This design was run with a modified .lib file in place of the original IHP SG13G2 PDK's. Gate delays, capacitances and power were changed (see the excerpt below), so these are not the results of the original IHP SG13G2. The PDK's .lef, .gds and wire RC files are unchanged.

`src/rtl/arb8_pkg.sv`:
```
// Shared types and helpers for the 8-way round-robin arbiter.
package arb8_pkg;

   localparam int N_REQ = 8;
   localparam int ID_W  = 3;

   typedef enum logic {
      IDLE = 1'b0,
      BUSY = 1'b1
   } arb_state_t;

   function automatic logic [N_REQ-1:0] onehot8(input logic [ID_W-1:0] id, input logic en);
      return en ? (8'b1 << id) : 8'b0;
   endfunction

endpackage

```
`src/rtl/rr_pick_8.sv`:
```
// Combinational round-robin search: first set request after last_id, wrapping,
// with one optional requester masked out.
module rr_pick_8
   import arb8_pkg::*;
(
   input  logic [N_REQ-1:0] req,
   input  logic [ID_W-1:0]  last_id,
   input  logic             excl_en,
   input  logic [ID_W-1:0]  excl_id,
   output logic             any,
   output logic [ID_W-1:0]  pick_id
);

   logic [N_REQ-1:0] req_m;

   assign req_m = req & ~onehot8(excl_id, excl_en);

   always_comb begin
      logic [ID_W-1:0] idx;
      any     = 1'b0;
      pick_id = '0;
      idx     = '0;
      // Offsets 1..8 visit last_id itself last, so it has the lowest priority.
      for (int k = 1; k <= N_REQ; k++) begin
         idx = last_id + ID_W'(k);
         if (req_m[idx] && !any) begin
            any     = 1'b1;
            pick_id = idx;
         end
      end
   end

endmodule

```
`src/rtl/rr_arbiter_8.sv`:
```
// Round-robin arbiter for 8 requesters with registered index/one-hot grant.
// Define ARB_PREEMPT_EN to force a hand-over after MAX_HOLD consecutive grant cycles.
module rr_arbiter_8
   import arb8_pkg::*;
#(
   parameter int MAX_HOLD = 16,
   parameter int HOLD_W   = 8
)
(
   input  logic             clk,
   input  logic             rst_n,
   input  logic [N_REQ-1:0] req,
   output logic [N_REQ-1:0] gnt,
   output logic [ID_W-1:0]  gnt_id,
   output logic             gnt_valid
);

   if (MAX_HOLD < 2 || MAX_HOLD > 255 || (2 ** HOLD_W) <= MAX_HOLD) begin : g_bad_param
      $error("rr_arbiter_8: illegal MAX_HOLD/HOLD_W combination");
   end

   arb_state_t      state;
   logic [ID_W-1:0] last_id;
   logic            pick_any;
   logic [ID_W-1:0] pick_id;
   logic            take;
   logic            drop;

`ifdef ARB_PREEMPT_EN
   localparam logic [HOLD_W-1:0] HOLD_LAST = HOLD_W'(MAX_HOLD - 1);
   logic [HOLD_W-1:0] hold_cnt;
   logic              hold_inc;
`endif

   // While busy the owner is masked, so a re-pick always moves to someone else.
   rr_pick_8 u_pick (
      .req     (req),
      .last_id (last_id),
      .excl_en (state == BUSY),
      .excl_id (gnt_id),
      .any     (pick_any),
      .pick_id (pick_id)
   );

   always_comb begin
      take = 1'b0;
      drop = 1'b0;
`ifdef ARB_PREEMPT_EN
      hold_inc = 1'b0;
`endif
      case (state)
         IDLE: take = pick_any;
         BUSY: begin
            if (req[gnt_id]) begin
`ifdef ARB_PREEMPT_EN
               if (hold_cnt == HOLD_LAST) take = pick_any;
               else                       hold_inc = 1'b1;
`endif
            end else if (pick_any) begin
               take = 1'b1;
            end else begin
               drop = 1'b1;
            end
         end
         default: drop = 1'b1;
      endcase
   end

   always_ff @(posedge clk or negedge rst_n) begin
      if (!rst_n) begin
         state     <= IDLE;
         gnt       <= '0;
         gnt_id    <= '0;
         gnt_valid <= 1'b0;
         last_id   <= 3'd7;
`ifdef ARB_PREEMPT_EN
         hold_cnt  <= '0;
`endif
      end else begin
         if (take) begin
            state     <= BUSY;
            gnt       <= onehot8(pick_id, 1'b1);
            gnt_id    <= pick_id;
            gnt_valid <= 1'b1;
            last_id   <= pick_id;
`ifdef ARB_PREEMPT_EN
            hold_cnt  <= '0;
`endif
         end else if (drop) begin
            state     <= IDLE;
            gnt       <= '0;
            gnt_id    <= '0;
            gnt_valid <= 1'b0;
         end
`ifdef ARB_PREEMPT_EN
         if (hold_inc) hold_cnt <= hold_cnt + 1'b1;
`endif
      end
   end

endmodule

```
`config.mk`:
```
export PLATFORM = ihp-sg13g2
export DESIGN_NAME = rr_arbiter_8
export DESIGN_NICKNAME = d
export VERILOG_FILES = /design/src/rtl/arb8_pkg.sv /design/src/rtl/rr_pick_8.sv /design/src/rtl/rr_arbiter_8.sv
export SDC_FILE = /design/constraint.sdc
export NUM_CORES = 1
export LEC_CHECK = 0
export BUFFER_PORTS_ARGS = -buffer_cell sg13g2_buf_2
export CORE_MARGIN = 24
export CORE_UTILIZATION = 50
export DETAILED_ROUTE_END_ITERATION = 10
export LIB_FILES = /design/modified/sg13g2_stdcell_typ_1p20V_25C.lib
export PLACE_DENSITY = 0.72
export RECOVER_POWER = 100
export SYNTH_ARGS = -nofsm -noshare
export SYNTH_HDL_FRONTEND = slang
export SYNTH_SLANG_ARGS = --single-unit
```
`constraint.sdc`:
```
create_clock -name clk -period 1.35 [get_ports clk]
set_clock_uncertainty 0.15 [all_clocks]
set_input_delay 0.2025 -clock clk [delete_from_list [all_inputs] [get_ports clk]]
set_output_delay 0.2025 -clock clk [all_outputs]
set_load 0.1 [all_outputs]
```
`ihp-sg13g2_excerpts/config.mk`:
```
# From ihp-sg13g2/config.mk (excerpt)
# A value set with ?= is a default, which the design's own settings replace.
export DONT_USE_CELLS += \
sg13g2_lgcp_1 \
sg13g2_sighold \
sg13g2_slgcp_1 \
sg13g2_dfrbp_2
export IO_PLACER_V ?= Metal2
export IO_PLACER_H ?= Metal3
export CORE_MARGIN ?= 17.5
export PLACE_DENSITY ?= 0.65
export MIN_ROUTING_LAYER    ?= Metal2
export MAX_ROUTING_LAYER    ?= Metal5
```
`ihp-sg13g2_excerpts/tech.lef`:
```
# From ihp-sg13g2/lef/sg13g2_tech.lef (excerpt)
LAYER Metal1
  TYPE ROUTING ;
  DIRECTION HORIZONTAL ;
  PITCH 0.42 ;
  WIDTH 0.16 ;
END Metal1
LAYER Metal2
  TYPE ROUTING ;
  DIRECTION VERTICAL ;
  PITCH 0.48 ;
  WIDTH 0.20 ;
END Metal2
LAYER Metal3
  TYPE ROUTING ;
  DIRECTION HORIZONTAL ;
  PITCH 0.42 ;
  WIDTH 0.20 ;
END Metal3
LAYER Metal4
  TYPE ROUTING ;
  DIRECTION VERTICAL ;
  PITCH 0.48 ;
  WIDTH 0.20 ;
END Metal4
LAYER Metal5
  TYPE ROUTING ;
  DIRECTION HORIZONTAL ;
  PITCH 0.42 ;
  WIDTH 0.20 ;
END Metal5
# From ihp-sg13g2/lef/sg13g2_stdcell.lef (excerpt)
SITE CoreSite
  CLASS CORE ;
  SIZE 0.48 BY 3.78 ;
END CoreSite
```
`ihp-sg13g2_excerpts/setRC.tcl`:
```
# From ihp-sg13g2/setRC.tcl (excerpt)
# Resistance in kohm and capacitance in pF, per um of wire. Final timing uses extracted values instead.
set_layer_rc -layer Metal2 -resistance 2.53519E-03 -capacitance 1.69121E-04
set_layer_rc -layer Metal3 -resistance 1.54329E-03 -capacitance 1.82832E-04
set_layer_rc -layer Metal4 -resistance 6.31424E-04 -capacitance 1.66454E-04
set_layer_rc -layer Metal5 -resistance 6.84051E-04 -capacitance 8.57431E-05
set_wire_rc -signal -resistance 2.07259E-03 -capacitance 1.73072E-04
set_wire_rc -clock -resistance 2.48603E-03 -capacitance 1.44812E-04
```
`ihp-sg13g2_excerpts/modified/cells.lib`:
```
/* modified .lib: these are not the original PDK's values */
/* An excerpt, not the whole library; the values are the modified ones that the flow read. It holds,
   for a selection of cell families, the type with the most total area after synthesis of run 1.
   Some cells of the worst setup path after synthesis of run 1 are included. Some of that path's
   arcs have their delay table, with only the index points near the path's slews and loads. The
   other tables are samples, cut to their first index points. Everything else is left out. */
/* /design/modified/sg13g2_stdcell_typ_1p20V_25C.lib (modified) */
library (sg13g2_stdcell_typ_1p20V_25C) {
  delay_model : table_lookup;
  capacitive_load_unit (1,pf);
  leakage_power_unit : "1pW";
  time_unit : "1ns";
  voltage_unit : "1V";
  nom_voltage : 1.2;
  power_lut_template (POWER_7x7ds1) {
    variable_1 : input_transition_time;
    variable_2 : total_output_net_capacitance;
  }
  lu_table_template (TIMING_DELAY_7x7ds1) {
    variable_1 : input_net_transition;
    variable_2 : total_output_net_capacitance;
  }
  power_lut_template (passive_POWER_7x1ds1) {
    variable_1 : input_transition_time;
  }
  cell (sg13g2_a21oi_1) {
    area : 9.072;
    cell_leakage_power : 139.662;
    pin (Y) {
      direction : "output";
      function : "!((A1*A2)+B1)";
      timing () {
        related_pin : "A1";
        timing_sense : negative_unate;
        timing_type : combinational;
        cell_rise (TIMING_DELAY_7x7ds1) {
          index_1 ("0.0186, 0.0966, 0.174");
          index_2 ("0.001, 0.0234");
          values ( \
            "0.0262697, 0.100074", \
            "0.0406828, 0.118251", \
            "0.0485725, 0.133533" \
          );
        }
      }
    }
    pin (A1) {
      direction : "input";
      capacitance : 0.00328517;
    }
    pin (A2) {
      direction : "input";
      capacitance : 0.00332394;
    }
    pin (B1) {
      direction : "input";
      capacitance : 0.00313734;
    }
  }
  cell (sg13g2_and2_1) {
    area : 9.072;
    cell_leakage_power : 206.415;
    pin (X) {
      direction : "output";
      function : "(A*B)";
      timing () {
        related_pin : "B";
        timing_sense : positive_unate;
        timing_type : combinational;
        cell_rise (TIMING_DELAY_7x7ds1) {
          index_1 ("0.174, 0.3294");
          index_2 ("0.001, 0.0234");
          values ( \
            "0.0835448, 0.131709", \
            "0.10422, 0.1541" \
          );
        }
      }
    }
    pin (A) {
      direction : "input";
      capacitance : 0.0020849;
    }
    pin (B) {
      direction : "input";
      capacitance : 0.00207962;
    }
  }
  cell (sg13g2_buf_8) {
    area : 23.5872;
    cell_leakage_power : 630.348;
    pin (X) {
      direction : "output";
      function : "A";
      timing () {
        related_pin : "A";
        timing_sense : positive_unate;
        timing_type : combinational;
        cell_rise (TIMING_DELAY_7x7ds1) {
          index_1 ("0.0966, 0.174, 0.3294");
          index_2 ("0.001, 0.1872");
          values ( \
            "0.0824371, 0.147572", \
            "0.104083, 0.170945", \
            "0.135383, 0.206173" \
          );
        }
      }
    }
    pin (A) {
      direction : "input";
      capacitance : 0.00736657;
    }
  }
  cell (sg13g2_dfrbpq_1) {
    area : 48.9888;
    cell_leakage_power : 536.042;
    pin (Q) {
      direction : "output";
      function : "IQ";
      timing () {
        related_pin : "CLK";
        timing_sense : non_unate;
        timing_type : rising_edge;
        cell_rise (TIMING_DELAY_7x7ds1) {
          index_1 ("0.0186, 0.0966");
          index_2 ("0.0648, 0.108");
          values ( \
            "0.22225, 0.301147", \
            "0.247266, 0.326216" \
          );
        }
      }
    }
    pin (CLK) {
      direction : "input";
      capacitance : 0.00321283;
      internal_power () {
        rise_power (passive_POWER_7x1ds1) {
          index_1 ("0.0186, 0.0966");
          values ( \
            "0.0121515, 0.0117266" \
          );
        }
      }
    }
    pin (D) {
      direction : "input";
      capacitance : 0.00164676;
    }
    pin (RESET_B) {
      direction : "input";
      capacitance : 0.00590053;
    }
    ff (IQ,IQN) {
      clear : "RESET_B'";
      clocked_on : "CLK";
      next_state : "D";
    }
  }
  cell (sg13g2_inv_1) {
    area : 5.4432;
    cell_leakage_power : 73.0837;
    pin (Y) {
      direction : "output";
      function : "!(A)";
      timing () {
        related_pin : "A";
        timing_sense : negative_unate;
        timing_type : combinational;
        cell_rise (TIMING_DELAY_7x7ds1) {
          index_1 ("0.0186, 0.0966");
          index_2 ("0.001, 0.0234, 0.039");
          values ( \
            "0.0117219, 0.0483912, 0.0730381", \
            "0.022705, 0.072606, 0.0982349" \
          );
        }
      }
    }
    pin (A) {
      direction : "input";
      capacitance : 0.00318287;
    }
  }
  cell (sg13g2_mux4_1) {
    area : 38.1024;
    cell_leakage_power : 781.158;
    pin (X) {
      direction : "output";
      function : "(A0*(!S0*!S1))+(A1*(S0*!S1))+(A2*(!S0*S1))+(A3*(S0*S1))";
      timing () {
        related_pin : "A2";
        timing_sense : positive_unate;
        timing_type : combinational;
        cell_rise (TIMING_DELAY_7x7ds1) {
          index_1 ("0.0186, 0.0966");
          index_2 ("0.001, 0.0234, 0.039");
          values ( \
            "0.126798, 0.198546, 0.23871", \
            "0.156984, 0.228815, 0.268987" \
          );
        }
      }
      internal_power () {
        related_pin : "S1";
        rise_power (POWER_7x7ds1) {
          index_1 ("0.0186, 0.0966, 0.174");
          index_2 ("0.001, 0.0234");
          values ( \
            "0.00706465, 0.00734889", \
            "0.00734338, 0.00768766", \
            "0.00760173, 0.00786212" \
          );
        }
      }
    }
    pin (A0) {
      direction : "input";
      capacitance : 0.00255981;
    }
    pin (A1) {
      direction : "input";
      capacitance : 0.00253896;
    }
    pin (A2) {
      direction : "input";
      capacitance : 0.00255857;
    }
    pin (A3) {
      direction : "input";
      capacitance : 0.00261539;
    }
    pin (S0) {
      direction : "input";
      capacitance : 0.00758888;
    }
    pin (S1) {
      direction : "input";
      capacitance : 0.00461661;
    }
  }
  cell (sg13g2_nand2_1) {
    area : 7.2576;
    cell_leakage_power : 89.3702;
    pin (Y) {
      direction : "output";
      function : "!(A*B)";
    }
    pin (A) {
      direction : "input";
      capacitance : 0.00288593;
    }
    pin (B) {
      direction : "input";
      capacitance : 0.00297812;
    }
  }
  cell (sg13g2_nand2_2) {
    area : 10.8864;
    pin (Y) {
      direction : "output";
      function : "!(A*B)";
      timing () {
        related_pin : "B";
        timing_sense : negative_unate;
        timing_type : combinational;
        cell_fall (TIMING_DELAY_7x7ds1) {
          index_1 ("0.0186, 0.0966");
          index_2 ("0.001, 0.0468");
          values ( \
            "0.0264964, 0.105216", \
            "0.0453108, 0.134421" \
          );
        }
      }
    }
    pin (A) {
      direction : "input";
      capacitance : 0.00559162;
    }
    pin (B) {
      direction : "input";
      capacitance : 0.00571313;
    }
  }
  cell (sg13g2_nor2_1) {
    area : 7.2576;
    cell_leakage_power : 74.6312;
    pin (Y) {
      direction : "output";
      function : "!(A+B)";
      timing () {
        related_pin : "A";
        timing_sense : negative_unate;
        timing_type : combinational;
        cell_rise (TIMING_DELAY_7x7ds1) {
          index_1 ("0.0186, 0.0966");
          index_2 ("0.001, 0.0234");
          values ( \
            "0.0293635, 0.121042", \
            "0.0459274, 0.142828" \
          );
        }
      }
    }
    pin (A) {
      direction : "input";
      capacitance : 0.00237173;
    }
    pin (B) {
      direction : "input";
      capacitance : 0.00227687;
    }
  }
  cell (sg13g2_o21ai_1) {
    area : 9.072;
    cell_leakage_power : 210.222;
    pin (Y) {
      direction : "output";
      function : "!((A1+A2)*B1)";
      timing () {
        related_pin : "A2";
        timing_sense : negative_unate;
        timing_type : combinational;
        cell_rise (TIMING_DELAY_7x7ds1) {
          index_1 ("0.0186, 0.0966, 0.174");
          index_2 ("0.001, 0.0234");
          values ( \
            "0.0485416, 0.179582", \
            "0.0729548, 0.209153", \
            "0.0900899, 0.23804" \
          );
        }
      }
      internal_power () {
        related_pin : "B1";
        rise_power (POWER_7x7ds1) {
          index_1 ("0.0186, 0.0966, 0.174");
          index_2 ("0.001, 0.0234");
          values ( \
            "0.00153626, 0.00200214", \
            "0.00139714, 0.00178803", \
            "0.00153165, 0.00165681" \
          );
        }
      }
    }
    pin (A1) {
      direction : "input";
      capacitance : 0.00333783;
    }
    pin (A2) {
      direction : "input";
      capacitance : 0.00330719;
    }
    pin (B1) {
      direction : "input";
      capacitance : 0.00317753;
    }
  }
  cell (sg13g2_or4_1) {
    area : 14.5152;
    cell_leakage_power : 184.922;
    pin (X) {
      direction : "output";
      function : "(A+B+C+D)";
      timing () {
        related_pin : "A";
        timing_sense : positive_unate;
        timing_type : combinational;
        cell_fall (TIMING_DELAY_7x7ds1) {
          index_1 ("0.0186, 0.0966");
          index_2 ("0.001, 0.0234");
          values ( \
            "0.134154, 0.19677", \
            "0.153007, 0.215608" \
          );
        }
      }
    }
    pin (A) {
      direction : "input";
      capacitance : 0.00232906;
    }
    pin (B) {
      direction : "input";
      capacitance : 0.00224744;
    }
    pin (C) {
      direction : "input";
      capacitance : 0.00221795;
    }
    pin (D) {
      direction : "input";
      capacitance : 0.00214406;
    }
  }
  cell (sg13g2_xnor2_1) {
    area : 14.5152;
    cell_leakage_power : 262.935;
    pin (Y) {
      direction : "output";
      function : "!(A^B)";
      timing () {
        related_pin : "A";
        timing_sense : non_unate;
        timing_type : combinational;
        cell_rise (TIMING_DELAY_7x7ds1) {
          index_1 ("0.0186, 0.0966");
          index_2 ("0.001, 0.0234");
          values ( \
            "0.0315497, 0.108121", \
            "0.0475239, 0.126778" \
          );
        }
      }
    }
    pin (A) {
      direction : "input";
      capacitance : 0.00494718;
    }
    pin (B) {
      direction : "input";
      capacitance : 0.00447771;
    }
  }
}
```
# results with the modified .lib
# Use of the excerpt's cells after synthesis of run 1
synth_cell_usage:
  columns: ["lib_cell", "count", "area_um2"]
  rows:
  - ["dfrbpq_1", 15, 734.8]
  - ["o21ai_1", 45, 408.2]
  - ["mux4_1", 10, 381.0]
  - ["nand2_1", 32, 232.2]
  - ["a21oi_1", 15, 136.1]
  - ["and2_1", 15, 136.1]
  - ["nand2_2", 11, 119.8]
  - ["buf_8", 4, 94.3]
  - ["nor2_1", 12, 87.1]
  - ["or4_1", 4, 58.1]
  - ["inv_1", 6, 32.7]
  - ["xnor2_1", 1, 14.5]
  - ["types not in the excerpt (19)", 98, 1066.7]
  - ["all cells", 268, 3501.6]

# Slew, load and delay along the worst setup path after synthesis of run 1
# Ideal clock, no wire load.
synth_path_start:
  kind: "register -> register"
  launch_clock_arrival_ns: 0.0000
synth_arcs:
  columns: ["lib_cell", "arc", "edge_in_out", "input_slew_ns", "fanout", "output_load_pF", "arc_delay_ns", "t_out_ns"]
  rows:
  - ["dfrbpq_1", "CLK to Q", "rise to rise", 0.0000, 2, 0.1075, 0.2942, 0.2942]
  - ["buf_8", "A to X", "rise to rise", 0.2905, 8, 0.0368, 0.1410, 0.4352]
  - ["nand2_2", "B to Y", "rise to fall", 0.0383, 7, 0.0225, 0.0694, 0.5046]
  - ["o21ai_1", "A2 to Y", "fall to rise", 0.1008, 7, 0.0216, 0.1994, 0.7041]
  - ["and2_1", "B to X", "rise to rise", 0.2043, 2, 0.0052, 0.0966, 0.8007]
  - ["mux4_1", "A2 to X", "rise to rise", 0.0267, 3, 0.0110, 0.1620, 0.9627]
  - ["nand2_2", "B to Y", "rise to fall", 0.0590, 4, 0.0108, 0.0542, 1.0168]
  - ["or4_1", "A to X", "fall to fall", 0.0406, 2, 0.0060, 0.1534, 1.1702]
  - ["o21ai_1", "A2 to Y", "fall to rise", 0.0372, 2, 0.0106, 0.1110, 1.2812]
  - ["buf_8", "A to X", "rise to rise", 0.1322, 10, 0.0567, 0.1121, 1.3933]
  - ["nand2_2", "B to Y", "rise to fall", 0.0402, 1, 0.0031, 0.0354, 1.4287]
  - ["o21ai_1", "B1 to Y", "fall to rise", 0.0486, 1, 0.0016, 0.0314, 1.4601]
synth_capture:
  arrival_time_ns: 1.4601
  required_ns: 1.1172
  setup_slack_ns: -0.3429

# results with the modified .lib
==> impl_metrics.json, run 1 <==
{
  "outcome": "complete, but fails checks",
  "violations": "negative setup slack",
  "wire_per_inst_um": 24.2,
  "root_buffer": "buf_4",
  "rows": 21,
  "fmax_mhz": 620,
  "fin_ws_ns": -0.263,
  "antenna_found_initial": 0,
  "detail_route.vias_per_cell": 6.49,
  "stdcell_area_um2": 5040,
  "ir_drop_uv": 13800,
  "start_util": 0.528,
  "cp.depth": 14,
  "die_w_um": 132,
  "core_um2": 6630,
  "timing_worst_setup_path_type": "register to register",
  "wl_um": 10700,
  "cp-end-kind": "register",
  "cap_violations": 0,
  "cts_made_buffers": 5,
  "final_common_cell": "buf_1",
  "first_pass_iters": 4,
  "synth_seq_cells": 15,
  "place_congestion": 0.505,
  "area_delta_synth_final_pct": 43.8,
  "period_minus_slack_ns": 1.61,
  "dpl_cell_area_um2": 4460,
  "grt_overflow": 0,
  "cts.reportedPaths.clkPinSlew_ns": 0.04,
  "tightest_slew_ns": 0.374,
  "fin_crit_sh": 1.19,
  "ant_nets": 0,
  "relSlewSlack": 0.851,
  "clock_sinks": 15,
  "syn-num-nets": 278,
  "p_per_area_nw_per_um2": 1450,
  "drc": 0,
  "critPathRequiredTime_ns": 1.27,
  "vias": 2887,
  "wl_metal4_um": 1170,
  "cts_tree": "built",
  "final_cells": 445,
  "route.metal3.wl_um": 4180,
  "yosysSeqAreaShare": 0.210,
  "hold_class": "register to register",
  "cp_common_cell": "o21ai_1",
  "drtIter0Drc": 264,
  "grt_max_degree": 9,
  "crit_fanout": 5,
  "insertion_delay_ns": 0.16,
  "crit_path_top_delay_cell": "dfrbpq_2",
  "crit_family": "compound AO/OA/AOI/OAI gates",
  "synth.avg_cell_area_um2": 13.1,
  "maxSlewViolCount": 0,
  "power_leakage_nw": 177,
  "fin_util": 0.760,
  "layout-drive-gt1-share": 0.207,
  "syn_inst": 268,
  "whs_path_depth": 2,
  "place_inst": 397,
  "numPortBuffers": 21,
  "arrival_ns": 1.53,
  "setup_viol": 15,
  "grt_setup_unrepaired": "true",
  "crit_path_start_kind": "register",
  "grt_pass1_vias": 2573,
  "hold_viol": 0,
  "tap_cells": 0,
  "hpwl_um": 7960,
  "cp_cell_sequence": "or2_1 -> buf_2 -> o21ai_1 -> buf_2 -> nand3_1 -> a221oi_1 -> buf_1 -> nor2_2 -> buf_2 -> o21ai_1 -> o21ai_1 -> buf_1 -> a21o_2 -> o21ai_1",
  "cpPeakStageDelay_ns": 0.14,
  "gr-usage-all-layers": 0.0794,
  "cts_max_path_buffers": 2,
  "whs_ns": 0.0439,
  "grt_pass1_wl_um": 16200,
  "htreeDepth": 2,
  "drv_fanout": 0,
  "r2r_cells": 14,
  "layout.nets": 454,
  "layout_common_cells": "141 x buf_1, 45 x o21ai_1, 44 x buf_2",
  "cp_num_buf_inv": 5,
  "wl_metal2_um": 5400,
  "n_antenna_cell": 0,
  "yosysWarnings": 1,
  "die_area_um2": 17300,
  "hold_buffers": 0,
  "ys_types": 31,
  "die_y_um": 132,
  "syn_area_um2": 3500,
  "io_pins": 22
}
==> cell type report <==
type,count,area [um2]
repair buffers,189,1550
fillers,310,1590
clock buffers,8,102
flip-flops and latches,15,742
inverters,6,32.7
multi-input cells,227,2610
==> worst register-to-register path, delay by kind of cell, from the launching register on <==
| family | cells | stage delay [ns] |
|---|---|---|
| buffers and inverters | 5 | 0.41 |
| AO/OA/AOI/OAI | 6 | 0.58 |
| flip-flops | 1 | 0.14 |
| AND/OR/NAND/NOR | 3 | 0.23 |
==> cell families after synthesis <==
| group | count (synthesis) | share of synthesized area |
|---|---|---|
| buf+inv | 26 | 0.0757 |
| mux | 14 | 0.130 |
| xor+xnor | 1 | 0.00415 |
| flops | 15 | 0.210 |
| compound gates | 83 | 0.241 |
| simple gates | 129 | 0.340 |
==> per-stage QoR <==
step	TNS (ns)	total power [mW]	setup WS, ns
floorplan	-2.27	4.25	-0.192
global placement	-2.30	5.81	-0.187
detailed placement	-2.84	5.92	-0.245
CTS	-1.72	6.78	-0.146
global route	-4.41	7.76	-0.346
finish	-3.23	7.31	-0.263
==> where the power goes <==
part | internal [mW] | switching [mW] | total [mW]
combinational | 2.95 | 2.91 | 5.86
sequential | 0.949 | 0.111 | 1.06
clock | 0.270 | 0.120 | 0.391
total | 4.17 | 3.14 | 7.31
==> Yosys cell counts (all sizes together) <==
library cell / instances / area (um2)
or3: 3 / 38.1
xnor2: 1 / 14.5
nand4: 7 / 76.2
and4: 1 / 14.5
nand2b: 5 / 50.8
or2: 4 / 36.3
nor2b: 9 / 81.6
nor2: 12 / 87.1
o21ai: 45 / 408
inv: 6 / 32.7
a22oi: 5 / 54.2
mux2: 4 / 72.6
mux4: 10 / 381
a21o: 9 / 114
dfrbpq: 15 / 735
nor3: 3 / 27.2
a221oi: 9 / 131
and3: 1 / 12.7
nor4: 5 / 54.4
and2: 15 / 136
nand3: 14 / 127
or4: 4 / 58.1
a21oi: 15 / 136
buf: 20 / 232
nand3b: 3 / 38.1
nand2: 43 / 352
==> final timing paths <==
| kind | from | to | slack [ns] |
|---|---|---|---|
| setup / recovery | gnt_id[1] | gnt[4] | -0.26 |
| hold / removal | gnt[0] | gnt[0] | 0.04 |
| setup reg to reg | gnt_id[1] | gnt[4] | -0.26 |
| hold reg to reg | gnt[0] | gnt[0] | 0.04 |
| max in group asynchronous | rst_n | gnt_id[0] | 0.61 |
| min in group asynchronous | rst_n | gnt[5] | 0.16 |
==> repair_timing <==
action / CTS / global route
pin swaps: 12 / 37
gates resized for setup: 20 / 21
setup buffers: 25 / 18
endpoints found under the setup margin: 15 / 15
==> flip-flops by register name, summed over array words and instances (netlist names) <==
name	count
gnt	8
gnt_id	3
last_id	3
state	1
==> layer usage <==
layer,vias to the layer above,track usage,share of wire
Metal1,1366,-,-
Metal2,1306,0.213,0.50
Metal3,213,0.113,0.39
Metal4,2,0.00289,0.11
Metal5,-,0,0.00037
(Power assumes the default switching activity.)
==> run 2: changes to the inputs <==
--- a/config.mk
+++ b/config.mk
@@ -6,7 +6,7 @@
 export NUM_CORES = 1
 export LEC_CHECK = 0
 export BUFFER_PORTS_ARGS = -buffer_cell sg13g2_buf_2
-export CORE_MARGIN = 24
+export CORE_MARGIN = 20
 export CORE_UTILIZATION = 50
 export DETAILED_ROUTE_END_ITERATION = 10
 export LIB_FILES = /design/modified/sg13g2_stdcell_typ_1p20V_25C.lib
# results with the modified .lib
==> impl_metrics.json, run 2 (synthesis gave the netlist of run 1 again) <==
{
  "io_pins": 22,
  "rows": 21,
  "clock_sinks": 15,
  "ant_nets": 0,
  "hpwl_um": 7590,
  "root_buffer": "buf_4",
  "setup_viol": 15,
  "fin_ws_ns": -0.210,
  "insertion_delay_ns": 0.16,
  "start_util": 0.528,
  "drv_fanout": 0,
  "cts_tree": "built",
  "filler_cell_count": 304,
  "antenna_found_initial": 0,
  "hold_class": "register to register",
  "drtIter0Drc": 202,
  "power_leakage_nw": 185,
  "netSwitchingFraction": 0.427,
  "place_congestion": 0.518,
  "grt_pass1_vias": 2560,
  "arrival_ns": 1.49,
  "pwr-share-comb": 0.792,
  "internal_power_mw": 4.02,
  "tap_cells": 0,
  "crit_path_start_kind": "register",
  "die_y_um": 124,
  "cp_common_cell": "buf_1",
  "detail_route.vias_per_cell": 6.39,
  "hold_viol": 0,
  "seqPwrFrac": 0.152,
  "numPortBuffers": 21,
  "crit_path_top_delay_cell": "mux4_1",
  "power_frac_clock": 0.055,
  "wl_um": 10100,
  "area_delta_synth_final_pct": 41.4,
  "violations": "negative setup slack",
  "p_per_area_nw_per_um2": 1420,
  "grt_max_degree": 9,
  "cts_max_path_buffers": 2,
  "cp_num_buf_inv": 4,
  "cp_cell_sequence": "nand2b_2 -> buf_8 -> buf_1 -> o21ai_1 -> nand2_1 -> mux4_1 -> buf_1 -> nor3_1 -> a221oi_1 -> a22oi_1 -> buf_1 -> and2_1 -> a21o_1",
  "cpPeakStageDelay_ns": 0.23,
  "fin_crit_sh": 1.16,
  "wire_per_inst_um": 23.1,
  "htreeDepth": 2,
  "die_area_um2": 15300,
  "gr-usage-all-layers": 0.0850,
  "critPathRequiredTime_ns": 1.28,
  "maxSlewViolCount": 0,
  "layout.nets": 447,
  "crit_family": "simple AND/OR/NAND/NOR gates",
  "outcome": "complete, but fails checks",
  "top_register": "gnt",
  "n_antenna_cell": 0,
  "top_regs": "gnt x8, gnt_id x3, last_id x3",
  "first_pass_iters": 5,
  "whs_ns": 0.0439,
  "drc": 0,
  "ir_drop_uv": 14100,
  "die_w_um": 124,
  "cts.reportedPaths.clkPinSlew_ns": 0.03,
  "dp_slack_ns": -0.219,
  "vias": 2797,
  "switchingPower_mw": 3.00,
  "grt_pass1_wl_um": 15300,
  "dpl_cell_area_um2": 4490,
  "relSlewSlack": 0.851,
  "final_common_cell": "buf_1",
  "largest_reg_flops": 8,
  "crit_fanout": 8,
  "cp-end-kind": "register",
  "tightest_slew_ns": 0.373,
  "period_minus_slack_ns": 1.56,
  "cts_made_buffers": 5,
  "fmax_mhz": 641,
  "stdcell_area_um2": 4950,
  "layout_common_cells": "142 x buf_1, 45 x o21ai_1, 34 x buf_2",
  "core_um2": 6630,
  "timing_worst_setup_path_type": "register to register",
  "grt_overflow": 0,
  "grt_setup_unrepaired": "true",
  "layout-drive-gt1-share": 0.187,
  "cap_violations": 0
}
## run 2: power groups by stage
| stage | registers [mW] | clock network (mW) | logic [mW] |
|---|---|---|---|
| 2_1_floorplan | 1.32 | 0 | 2.93 |
| 3_3_place_gp | 1.06 | 0 | 4.74 |
| 3_5_place_dp | 1.07 | 0 | 4.81 |
| 4_1_cts | 1.06 | 0.391 | 5.17 |
| 5_1_grt | 1.09 | 0.409 | 5.98 |
| 6_report | 1.07 | 0.388 | 5.56 |
## run 2: layout make-up
type	instances	area [um2]	area share
Clock buffer	8	102	0.0205
Inverter	6	32.7	0.00660
Multi-Input combinational cell	227	2600	0.524
Sequential cell	15	744	0.150
Timing Repair Buffer	182	1480	0.298
## run 2: stage by stage
step	utilization	TNS (ns)	instances	total power [mW]
final	0.747	-2.81	438	7.01
after global routing	0.747	-3.80	438	7.48
after CTS	0.725	-1.99	427	6.62
after detailed placement	0.677	-2.74	401	5.88
after global placement	0.677	-2.11	401	5.80
after floorplan	-	-2.27	268	4.25
## run 2: path summary, 6_finish.rpt
kind                            from   endpoint  slack, ns  cells after the start
max in group asynchronous      rst_n      state       0.62                      2
min in group asynchronous      rst_n     gnt[7]       0.16                      1
setup / recovery           gnt_id[0]  gnt_id[0]      -0.21                     13
hold / removal                gnt[0]     gnt[0]       0.04                      2
setup reg to reg           gnt_id[0]  gnt_id[0]      -0.21                     13
hold reg to reg               gnt[0]     gnt[0]       0.04                      2
## run 2: timing repair
item,CTS,global route
endpoints found under the setup margin,15,15
resized for setup,20,20
setup buffers,18,12
pin swaps,31,24
hold buffers,0,0
## run 2: layer usage
layer	track usage	routed length, um	vias to the layer above
Metal1	-	-	1348
Metal2	0.220	4840	1263
Metal3	0.122	4120	186
Metal4	0.0122	1160	0
Metal5	0	0	-
## run 2: worst register-to-register path: stages, from the launching register on
cell	delay, ns
dfrbpq_2	0.13
nand2b_2	0.10
buf_8	0.08
buf_1	0.06
o21ai_1	0.15
nand2_1	0.10
mux4_1	0.23
buf_1	0.08
nor3_1	0.07
a221oi_1	0.05
a22oi_1	0.08
buf_1	0.08
and2_1	0.08
a21o_1	0.05
